===== src/rtl/y_demux_collect_pkg.sv =====
// Shared types and defaults for the word demux/collector.
// State encoding and default word width.
package y_demux_collect_pkg;

  typedef enum logic {
    FILL = 1'b0,
    FULL = 1'b1
  } state_e;

  localparam int WORD_W = 32;

endpackage


===== src/rtl/y_lane_reg.sv =====
// One lane register of the collector.
// Loads d when we is high; cleared asynchronously.
module y_lane_reg
  import y_demux_collect_pkg::*;
#(
  parameter int SIZE = WORD_W
) (
  input  logic            clk,
  input  logic            rst_n,
  input  logic            we,
  input  logic [SIZE-1:0] d,
  output logic [SIZE-1:0] q
);

  logic [SIZE-1:0] q_d;
  logic [SIZE-1:0] q_q;

  always_comb begin
    q_d = q_q;
    if (we) begin
      q_d = d;
    end
  end

  always_ff @(posedge clk or negedge rst_n) begin
    if (!rst_n) begin
      q_q <= '0;
    end else begin
      q_q <= q_d;
    end
  end

  assign q = q_q;

endmodule


===== src/rtl/y_demux_collect.sv =====
// Steers 32-bit words into LANES lane registers and hands the
// assembled wide word downstream once every lane is fresh.
module y_demux_collect
  import y_demux_collect_pkg::*;
#(
  parameter int SIZE  = WORD_W,
  parameter int LANES = 4,
  localparam int SELW = (LANES > 1) ? $clog2(LANES) : 1
) (
  input  logic                  clk,
  input  logic                  rst_n,
  input  logic [SIZE-1:0]       in_data,
  input  logic [SELW-1:0]       in_sel,
  input  logic                  in_valid,
  output logic                  in_ready,
  output logic [SIZE*LANES-1:0] out_data,
  output logic                  out_valid,
  input  logic                  out_ready,
  output logic [LANES-1:0]      fill_mask,
  output logic                  sel_err
);

  localparam logic [SELW:0] LANES_W = (SELW + 1)'(LANES);

  state_e           state_d;
  state_e           state_q;
  logic [LANES-1:0] mask_d;
  logic [LANES-1:0] mask_q;
  logic             in_ready_d;
  logic             in_ready_q;
  logic             sel_err_d;
  logic             sel_err_q;

  logic             accept;
  logic             sel_ok;
  logic [LANES-1:0] we;

  assign accept = in_valid && in_ready_q;
  assign sel_ok = {1'b0, in_sel} < LANES_W;

  // Out-of-range selects match no lane, so they never write.
  always_comb begin
    we = '0;
    for (int k = 0; k < LANES; k++) begin
      if (accept && (in_sel == SELW'(k))) begin
        we[k] = 1'b1;
      end
    end
  end

  for (genvar k = 0; k < LANES; k++) begin : g_lane
    y_lane_reg #(
      .SIZE(SIZE)
    ) u_lane (
      .clk  (clk),
      .rst_n(rst_n),
      .we   (we[k]),
      .d    (in_data),
      .q    (out_data[k*SIZE +: SIZE])
    );
  end

  always_comb begin
    state_d   = state_q;
    mask_d    = mask_q;
    sel_err_d = 1'b0;
    unique case (state_q)
      FILL: begin
        if (accept) begin
          sel_err_d = !sel_ok;
          mask_d    = mask_q | we;
          if (&mask_d) begin
            state_d = FULL;
          end
        end
      end
      FULL: begin
        if (out_ready) begin
          state_d = FILL;
          mask_d  = '0;
        end
      end
      default: begin
        state_d = FILL;
      end
    endcase
    in_ready_d = (state_d == FILL);
  end

  // in_ready stays low through reset and rises one edge later.
  always_ff @(posedge clk or negedge rst_n) begin
    if (!rst_n) begin
      state_q    <= FILL;
      mask_q     <= '0;
      in_ready_q <= 1'b0;
      sel_err_q  <= 1'b0;
    end else begin
      state_q    <= state_d;
      mask_q     <= mask_d;
      in_ready_q <= in_ready_d;
      sel_err_q  <= sel_err_d;
    end
  end

  assign in_ready  = in_ready_q;
  assign out_valid = (state_q == FULL);
  assign fill_mask = mask_q;
  assign sel_err   = sel_err_q;

endmodule


===== config.mk =====
export PLATFORM = ihp-sg13g2
export DESIGN_NAME = y_demux_collect
export DESIGN_NICKNAME = d
export VERILOG_FILES = /design/src/rtl/y_demux_collect_pkg.sv /design/src/rtl/y_lane_reg.sv /design/src/rtl/y_demux_collect.sv
export SDC_FILE = /design/constraint.sdc
export NUM_CORES = 1
export LEC_CHECK = 0
export BUFFER_PORTS_ARGS = -buffer_cell sg13g2_buf_4
export CAP_MARGIN = 20
export CORE_MARGIN = 17
export CORE_UTILIZATION = 46
export DETAILED_ROUTE_END_ITERATION = 7
export PLACE_DENSITY = 0.77
export SLEW_MARGIN = 20
export SYNTH_ARGS = -nofsm -noshare
export SYNTH_HDL_FRONTEND = slang
export SYNTH_SLANG_ARGS = --single-unit

===== constraint.sdc =====
create_clock -name clk -period 1 [get_ports clk]
set_input_delay 0.1 -clock clk [delete_from_list [all_inputs] [get_ports clk]]
set_output_delay 0.1 -clock clk [all_outputs]
set_load 0.02 [all_outputs]

; After elaboration in Yosys (flattened, before gate mapping)
; Cells that the tools add are included.
[op_classes]
n_eq_ne = 5
n_mux = 11
n_bitwise = 3
reduce_logical = 8
[ops]
columns = op, count
row1 = $mux 4, 2
row2 = $pmux 4 s2, 1
row3 = $mux 1, 7
row4 = $logic_and 1x1->1, 5
row5 = $eq 2x2->1 const B, 2
row6 = $ne 2x2->1 const B, 2
row7 = $or 4x4->4, 1
row8 = $reduce_and 4->1, 1
row9 = $eq 2x1->1 const B, 1
row10 = $logic_not 2->1, 1
row11 = $not 1->1, 2
row12 = $pmux 1 s2, 1
row13 = $reduce_and 2->1, 1
[totals]
register_bits = 134
out_inout_bits = 135
word_cells = 34

; Logic depth before layout (Yosys ltp)
; Gate-level depths: netlist of run 1.
[depth]
ltp_word = 9
ltp_mapped = 5

; By module
; Synthesis of run 1 repeated with hierarchy kept, for this count alone.
[unflattened]
cells_unflattened = 310
area_unflattened_um2 = 9910.3
[modules_own_cells]
columns = mod, instances, cells_per_inst, area_per_inst_um2, seq_area_each_um2
row1 = y_lane_reg, 4, 68, 2333.3, 1567.6
row2 = y_demux_collect, 1, 38, 577.0, 293.9

; Least setup slack after synthesis of run 1
; OpenSTA, ideal clock, no wires.
[synth_timing]
path_type = reg-to-reg
startpoint = register in_ready_q, in the netlist in_ready
endpoint = register g_lane[0].u_lane.q_q[0]
t_arrival_ns = 0.927
required_ns = 0.878
setup_slack_ns = -0.049
stages_incl_launch_ff = 5
path_buffers = 1
synth_period_minus_slack_ns = 1.049
path_cell_list = dfrbpq_1 > nand2_2 > nor3_2 > buf_8 > mux2_1
[synth_between]
elab_chain_cells = 3
[synth_lines]
columns = element, line_no
row1 = start: declaration, y_demux_collect.sv:30  ; logic in_ready_q;
row2 = start signal: assignment, y_demux_collect.sv:100  ; in_ready_q <= in_ready_d;
row3 = $logic_and 1x1->1, y_demux_collect.sv:38  ; assign accept = in_valid && in_ready_q;
row4 = $logic_and 1x1->1, y_demux_collect.sv:45  ; if (accept && (in_sel == SELW'(k))) begin
row5 = $mux 1, y_demux_collect.sv:45
row6 = end signal: assignment, y_lane_reg.sv:29  ; q_q <= q_d;
row7 = end: declaration, y_lane_reg.sv:16  ; logic [SIZE-1:0] q_q;
; Every way passes these cells.
; A chain may end at the register's enable or synchronous reset.

; Final worst setup path of run 1
[layout_timing]
startpoint = register in_ready_q, in the netlist in_ready
endpoint = register g_lane[0].u_lane.q_q[21]
; The elaborated chain is that of the path after synthesis.

==> impl_metrics.ini, run 1 <==
[run_status]
outcome = finished, violations left
violations = max-fanout violations

[global_route]
grt_pass1_wl_um = 31200
antenna_found_initial = 0
grt_start_max_net_pins = 17
overflow = 0
first_global_vias = 3985
track_usage_pct = 8.92

[setup_path]
reg2reg_slack_ns = 0.02
slowest_delay_ns = 0.19
reg2reg_to = g_lane[0].u_lane.q[21]
required_ns = 1.24
ff2ff_path_depth = 5
critPathMaxFanout = 8
rr_startpoint = in_ready
cpMaxStageDelayCell = dfrbpq_2
cp-end-kind = flop
startpoint_type = flop
critPathArrivalTime_ns = 1.22
criticalPathCategory = reg -> reg
critPathBufInv = 2
path_delay_family = buffers and inverters
path_cells = nand2_2, nor3_2, buf_4, buf_1, mux2_1

[cells_and_area]
n_antenna_cell = 0
layout_commonest_cell = buf_4
areaGrowthSynthToFinish_pct = 53.5
num-nets-final = 638
layout.cells.most_common_list = 178 x buf_4, 133 x dfrbpq_1, 125 x mux2_1
fin_util_pct = 72.5
drive_gt1_share_pct = 44.4

[pwr]
power_leakage_nw = 522
p_comb_share_pct = 25.1
netSwitchingFraction_pct = 22.9
internal_power_mw = 18.3
max-vdd-ir-drop_mv = 9.82
power.density_mw_per_mm2 = 1630
total_power_mw = 23.7
p_seq_share_pct = 46.8
power.switching_mw = 5.42
pwr-share-clk_pct = 28.1

[hold_path]
hold_class = in -> reg
worstHoldStart = in_valid
whs_path_depth = 4
whs_endpoint = fill_mask[3]

[synthesis]
synthCells = 306
ys_seq_area_share_pct = 69.5
synth_nets = 344
ys_types = 19
yosys-top-cells-area = dfrbpq_1 69%, mux2_1 24%, buf_8 2.2%, mux2_2 0.84%, a21oi_1 0.58%
netlist.area_leader.share_pct = 69.5
synthesis.area_sq_mm = 0.00945
synth_area_leader_cell = dfrbpq_1
yosys_warnings = 1
ys_ff_latch = 134
synth_area_per_cell_sq_um = 30.9

[die]
die_x_um = 177
tap-cell-count = 0
ioPinCount = 173
fp.dieH_um = 177
die-area_sq_mm = 0.0314
rows = 37
coreArea_sq_mm = 0.0200
initial_core_util_pct = 47.2

[timing]
max_freq_ghz = 1.02
setup_tns_ns = 0
finalHoldViolCount = 0
drv_fanout = 1
setup_violations = 0
maxSlewHeadroom_pct = 91.0
fin_skew_ns = 0.00491
final.min_clock_period_ns = 0.979
rsz0062_at_grt = yes
worstMarginPinSlew_ns = 0.226
fin_crit_sh_pct = 97.9
drv_slew = 0

[clocking]
clk_latency_ns = 0.36
cts.path.max_buffers = 3
root_buffer = buf_8
cts_sinks = 134
cts_buffers = 49
htreeDepth = 5
clk_pin_slew_ns = 0.03
cts_tree = done

[route]
ant_nets = 0
routed_via_density = 5.73
wl_um = 20700
drt_first_pass_iters = 5
drt_iter0_drc = 164
drc = 0
vias = 3461
routedWlPerCell_um = 34.3

[place]
io_buffers = 171
dp_hpwl_um = 15500
gp_congestion = 0.534

[flow_run]
drv_cap = 0
-- cell type report --
type                       count  area, sq um
timing repair buffer         257         3760
multi-input combinational    153         2610
clock buffer                  49         1500
fill                         736         5500
clock inverter                 6         32.7
tie                            1         7.26
sequential                   134         6570
inverter                       4         21.8
-- worst reg2reg max path, stage by stage (launching register included) --
cell and delay [ns]:
dfrbpq_2 0.19, nand2_2 0.09, nor3_2 0.12, buf_4 0.16
buf_1 0.13, mux2_1 0.17
-- cells by family (layout without fill, tap and decap cells) --
logic type             count (synthesis)  after routing  share of synthesized area, %
DFF                                  134            134                          69.5
muxes                                129            129                          24.8
buffers and inverters                 18            316                          2.92
and+or+nand+nor                       14             14                          1.67
AOI/OAI and AO/OA                     10             10                          1.04
other                                  1              1                        0.0768
-- stage by stage --
stage,area [sq um],hold WS [ns],setup WS (ns),instances
2_1_floorplan,9450,0.172,-0.0150,306
3_3_place_gp,12300,0.265,0.0415,513
3_5_place_dp,12300,0.273,0.0231,513
4_1_cts,14400,0.0387,0.0110,601
5_1_grt,14500,0.0521,-0.0332,604
6_report,14500,0.0560,0.0208,604
-- Yosys cell counts, drive strengths merged --
master,count
nor3,3
mux2,129
a21o,2
tielo,1
nand2,2
buf,14
o21ai,2
nor2,3
nand4,1
dfrbpq,134
and2,2
nor4,1
inv,4
a21oi,6
nor2b,2
-- timing repair --
| item | 4_1_cts | 5_1_grt |
|---|---|---|
| hold buffers | 33 | 0 |
| setup endpoints to repair | 0 | 71 |
| setup buffers | 0 | 4 |
| resized for setup | 0 | 12 |
| hold endpoints to repair | 134 | 0 |
-- routing by layer --
| metal | wire length [um] | GRT usage [%] | vias up | share of wire [%] |
|---|---|---|---|---|
| Metal5 | 0 | 0 | - | 0 |
| Metal4 | 191 | 0 | 0 | 0.92 |
| Metal3 | 8860 | 13.6 | 26 | 43 |
| Metal2 | 11700 | 23.2 | 1635 | 56 |
| Metal1 | - | - | 1800 | - |
-- power groups by stage --
stage	logic, mW	clock network, mW	registers (mW)
6_report	5.96	6.67	11.1
5_1_grt	6.29	6.97	11.3
4_1_cts	5.97	6.71	11.1
3_5_place_dp	5.86	0	11.1
3_3_place_gp	5.77	0	11.1
2_1_floorplan	1.44	0	12.0
-- worst max path at each step --
stage | from | slack [ns] | endpoint | cells past startpoint
after floorplan | in_ready | -0.02 | g_lane[0].u_lane.q[0] | 4
after detailed placement | in_ready | 0.02 | g_lane[2].u_lane.q[23] | 5
after global placement | in_ready | 0.04 | g_lane[3].u_lane.q[6] | 4
after CTS | in_ready | 0.01 | g_lane[2].u_lane.q[23] | 5
final | in_ready | 0.02 | g_lane[0].u_lane.q[21] | 5
after global routing | in_ready | -0.03 | g_lane[2].u_lane.q[9] | 6
-- state kept, by name, summed over array words and instances, names as in the netlist --
register and cells:
in_ready 1, fill_mask 4, g_lane.u_lane.q 128, out_valid 1
No activity file was read; power rests on OpenSTA's default activity.
==> inputs of run 2 (changes only) <==
--- a/config.mk
+++ b/config.mk
@@ -8,9 +8,9 @@
 export BUFFER_PORTS_ARGS = -buffer_cell sg13g2_buf_4
 export CAP_MARGIN = 20
 export CORE_MARGIN = 17
-export CORE_UTILIZATION = 46
+export CORE_UTILIZATION = 40
 export DETAILED_ROUTE_END_ITERATION = 7
-export PLACE_DENSITY = 0.77
+export PLACE_DENSITY = 0.68
 export SLEW_MARGIN = 20
 export SYNTH_ARGS = -nofsm -noshare
 export SYNTH_HDL_FRONTEND = slang
==> run 2 against run 1 <==
Against the previous run:
- final area is 0.35% higher
- die area is 12% higher
- flip-flop and latch count stayed put
- core utilization is 9.6 points lower
- register-to-register slack hardly changed
- combinational power hardly changed
- power is 0.12% lower
- critical endpoint is now g_lane[0].u_lane.q[7]
- the flow still finishes with violations (max-fanout violations)
- clock power hardly changed
- via count is 0.12% lower
- largest power group unchanged
==> impl_metrics.ini, run 2 (same netlist as run 1, synthesis figures left out) <==
[run_status]
outcome = finished, violations left
violations = max-fanout violations

[timing]
finalHoldViolCount = 0
drv_fanout = 1
setup_violations = 0
worstMarginPinSlew_ns = 0.223
fin_crit_sh_pct = 97.9
rsz0062_at_grt = yes
maxSlewHeadroom_pct = 91.1
max_freq_ghz = 1.02
final.min_clock_period_ns = 0.979
drv_slew = 0
fin_skew_ns = 0.00371

[die]
rows = 40
coreArea_sq_mm = 0.0232
die-area_sq_mm = 0.0352
die_x_um = 188
initial_core_util_pct = 40.8
tap-cell-count = 0
ioPinCount = 173
fp.dieH_um = 188

[cells_and_area]
stdcell_count = 612
largest_reg_flops = 128
num-nets-final = 646
n_antenna_cell = 0
areaGrowthSynthToFinish_pct = 54.1
register_area_sq_mm = 0.00657
nFillCells = 1027
drive_gt1_share_pct = 42.5
fin_util_pct = 62.9
layout.cells.most_common_list = 178 x buf_4, 133 x dfrbpq_1, 125 x mux2_1
layout_commonest_cell = buf_4
multi_input_area_sq_mm = 0.00260

[setup_path]
rr_startpoint = in_ready
path_cells = nand2_2, nor3_2, buf_4, buf_8, mux2_2
critPathLaunch = in_ready
startpoint_type = flop
required_ns = 1.25
slowest_delay_ns = 0.19
cpMaxStageDelayCell = dfrbpq_2
critPathMaxFanout = 8
critPathArrivalTime_ns = 1.23
criticalPathCategory = reg -> reg
cp-end-kind = flop

[clocking]
cts.path.max_buffers = 3
cts_tree = done
htreeDepth = 5
cts_buffers = 49
root_buffer = buf_8
cts_sinks = 134
clk_latency_ns = 0.36
clk_pin_slew_ns = 0.03

[route]
drt_first_pass_iters = 4
drc = 0
ant_nets = 0
drt_iter0_drc = 126
routed_via_density = 5.65
routedWlPerCell_um = 33.1
vias = 3457
wl_um = 20300

[hold_path]
worstHoldStart = in_valid
hold_class = in -> reg

[pwr]
total_power_mw = 23.7
power.density_mw_per_mm2 = 1630
power_leakage_nw = 705
max-vdd-ir-drop_mv = 10.0

[global_route]
gr-usage-metal3_pct = 12.4
grt_start_max_net_pins = 17
overflow = 0
first_global_vias = 3964
grt_pass1_wl_um = 30900
use_metal2_pct = 19.3
track_usage_pct = 7.74
antenna_found_initial = 0
grtUsagemetal4_pct = 0
top_usage_layer = Metal2

[place]
dp_hpwl_um = 15100
numPlacedInstances = 511
gp_congestion = 0.565
io_buffers = 171

[flow_run]
drv_cap = 0
-- run 2: changes by cell type in the layout (fill, tap and decap cells not counted) --
cell     previous run  this run
buf_8              43        44
buf_1              17        31
buf_2              16         9
a21oi_2             2         0
a21oi_1             4         6
-- run 2: layer usage --
layer   up-vias  wire, um  share of wire (%)
Metal2     1628     11200                 55
Metal1     1814         -                  -
Metal4        0        47               0.23
Metal5        -         0                  0
Metal3       15      9060                 45
-- run 2: cell type report --
| class | instances | area share [%] |
|---|---|---|
| sequential | 134 | 45.1 |
| multi-input combinational | 153 | 17.9 |
| inverter | 4 | 0.150 |
| clock inverter | 6 | 0.224 |
| tie | 1 | 0.0498 |
| timing repair buffer | 265 | 26.3 |
| clock buffer | 49 | 10.3 |
-- run 2: path summary, 6_finish.rpt --
path                                     endpoint  slack, ns  depth (start not counted)
setup / recovery            g_lane[0].u_lane.q[7]       0.02                          5
hold / removal                       fill_mask[3]       0.04                          4
setup reg to reg            g_lane[0].u_lane.q[7]       0.02                          5
hold reg to reg            g_lane[3].u_lane.q[21]       0.32                          1
max in group asynchronous   g_lane[2].u_lane.q[7]       0.60                          3
min in group asynchronous   g_lane[0].u_lane.q[8]       0.07                          2
-- run 2: worst max-delay path: cells and delay by family (launching register included) --
kind | cells | cell delay [ns]
buf+inv | 2 | 0.27
simple gates | 2 | 0.23
flops | 1 | 0.19
mux | 1 | 0.17
-- run 2: power breakdown --
| group | internal (mW) | total [mW] | switching, mW |
|---|---|---|---|
| sequential | 10.1 | 11.1 | 0.945 |
| clock | 4.75 | 6.68 | 1.93 |
| combinational | 3.42 | 5.93 | 2.51 |
| total | 18.3 | 23.7 | 5.39 |
-- run 2: repair_timing --
action	4_1_cts	5_1_grt
resized for setup	0	15
hold endpoints to repair	134	0
setup endpoints to repair	0	59
setup buffers	0	13
hold buffers	33	0
-- run 2: per-stage QoR --
stage / setup TNS (ns) / hold WS [ns] / worst slack, ns / area, sq um
finish: 0 / 0.0411 / 0.0210 / 14600
global route: -0.722 / 0.0506 / -0.0336 / 14600
CTS: 0 / 0.0298 / 0.0165 / 14300
detailed placement: 0 / 0.269 / 0.0125 / 12300
global placement: 0 / 0.266 / 0.0421 / 12300
floorplan: -0.451 / 0.172 / -0.0150 / 9450
==> inputs of run 3 (changes only) <==
--- a/config.mk
+++ b/config.mk
@@ -11,7 +11,7 @@
 export CORE_UTILIZATION = 40
 export DETAILED_ROUTE_END_ITERATION = 7
 export PLACE_DENSITY = 0.68
-export SLEW_MARGIN = 20
+export RECOVER_POWER = 25
 export SYNTH_ARGS = -nofsm -noshare
 export SYNTH_HDL_FRONTEND = slang
 export SYNTH_SLANG_ARGS = --single-unit
==> run 3 against run 2 <==
Against the previous run:
- the flow still finishes with violations (max-fanout violations)
- power hardly changed
- first-iteration DRC count down 7.1%
- global-route usage is the same
- largest power group unchanged
==> impl_metrics.ini, run 3 (same netlist as run 1, synthesis figures left out) <==
[run_status]
outcome = finished, violations left
violations = max-fanout violations

[timing]
fin_skew_ns = 0.00373
fin_ws_ns = 0.0205
drv_fanout = 1
setup_tns_ns = 0
maxSlewHeadroom_pct = 90.0
hold_slack_ns = 0.0402
setup_violations = 0
final.min_clock_period_ns = 0.979
fin_crit_sh_pct = 97.9
drv_slew = 0
rsz0062_at_grt = yes
finalHoldViolCount = 0
max_freq_ghz = 1.02
worstMarginPinSlew_ns = 0.250

[clocking]
cts_tree = done
clk_pin_slew_ns = 0.03
cts.path.max_buffers = 3
htreeDepth = 5
cts_sinks = 134
cts_buffers = 49
clk_latency_ns = 0.36
root_buffer = buf_8

[die]
fp.dieH_um = 188
tap-cell-count = 0
ioPinCount = 173
die_x_um = 188
rows = 40
initial_core_util_pct = 40.8
die-area_sq_mm = 0.0352
coreArea_sq_mm = 0.0232

[place]
gp_congestion = 0.565
placed_area_sq_mm = 0.0123
dp_hpwl_um = 15100
io_buffers = 171
place_ws_ns = 0.0125

[setup_path]
ff2ff_path_depth = 5
required_ns = 1.25
startpoint_type = flop
cp-end-kind = flop
reg2reg_to = g_lane[0].u_lane.q[7]
criticalPathCategory = reg -> reg
critPathMaxFanout = 8
critPathArrivalTime_ns = 1.23
rr_startpoint = in_ready
reg2reg_slack_ns = 0.02

[hold_path]
whs_path_depth = 4
hold_class = in -> reg
worstHoldStart = in_valid
whs_endpoint = fill_mask[3]

[pwr]
power_leakage_nw = 706
max-vdd-ir-drop_mv = 10.1
power.density_mw_per_mm2 = 1630
total_power_mw = 23.7

[global_route]
top_usage_layer = Metal2
first_global_vias = 3964
grt_start_max_net_pins = 17
grtUsagemetal4_pct = 0
grt_pass1_wl_um = 30900
track_usage_pct = 7.74
overflow = 0
gr-usage-metal3_pct = 12.4
use_metal2_pct = 19.3
antenna_found_initial = 0

[route]
routedWlPerCell_um = 33.2
drc = 0
vias = 3447
wl_um = 20300
routed_via_density = 5.63
drt_first_pass_iters = 3
drt_iter0_drc = 117
ant_nets = 0

[cells_and_area]
layout.cells.most_common_list = 175 x buf_4, 133 x dfrbpq_1, 125 x mux2_1
areaGrowthSynthToFinish_pct = 53.6
layout_commonest_cell = buf_4
num-nets-final = 646
drive_gt1_share_pct = 41.3
postLayoutCellArea_sq_mm = 0.0145
n_antenna_cell = 0
largest_reg_flops = 128

[flow_run]
drv_cap = 0
[run 3: layer usage]
| metal | wire length [um] | part of all wire (%) | vias to the layer above |
|---|---|---|---|
| Metal5 | 0 | 0 | - |
| Metal4 | 25 | 0.12 | 0 |
| Metal3 | 9110 | 45 | 9 |
| Metal2 | 11200 | 55 | 1624 |
| Metal1 | - | - | 1814 |
[run 3: power by group]
part	switching [mW]	internal, mW	total (mW)
clock	1.93	4.75	6.68
sequential	0.945	10.1	11.1
combinational	2.51	3.41	5.92
total	5.39	18.3	23.7
[run 3: worst max-delay path by stage]
stage          cells past startpoint  slack (ns)  startpoint                endpoint
3_3_place_gp                       5        0.04    in_ready   g_lane[0].u_lane.q[7]
6_report                           5        0.02    in_ready   g_lane[0].u_lane.q[7]
3_5_place_dp                       5        0.01    in_ready   g_lane[0].u_lane.q[7]
4_1_cts                            5        0.02    in_ready   g_lane[0].u_lane.q[7]
5_1_grt                            5       -0.03    in_ready  g_lane[2].u_lane.q[30]
2_1_floorplan                      4       -0.02    in_ready   g_lane[0].u_lane.q[0]
[run 3: metrics by stage]
stage	utilization [%]	instances
2_1_floorplan	-	306
3_3_place_gp	52.9	511
3_5_place_dp	52.9	511
4_1_cts	61.9	599
5_1_grt	62.7	612
6_report	62.7	612
[run 3: final cells by class]
type / count / area, sq um
fill: 1033 / 8630
sequential: 134 / 6570
timing repair buffer: 265 / 3780
multi-input combinational: 153 / 2600
clock buffer: 49 / 1500
clock inverter: 6 / 32.7
inverter: 4 / 21.8
tie: 1 / 7.26
[run 3: worst max-delay path: stages (launching register included)]
cell,delay (ns)
dfrbpq_2,0.19
nand2_2,0.09
nor3_2,0.14
buf_4,0.17
buf_8,0.10
mux2_2,0.17
[run 3: timing repair]
| item | CTS | global route |
|---|---|---|
| hold buffers | 33 | 0 |
| setup buffers | 0 | 13 |
| hold endpoints to repair | 134 | 0 |
| resized for setup | 0 | 15 |
| setup endpoints to repair | 0 | 59 |
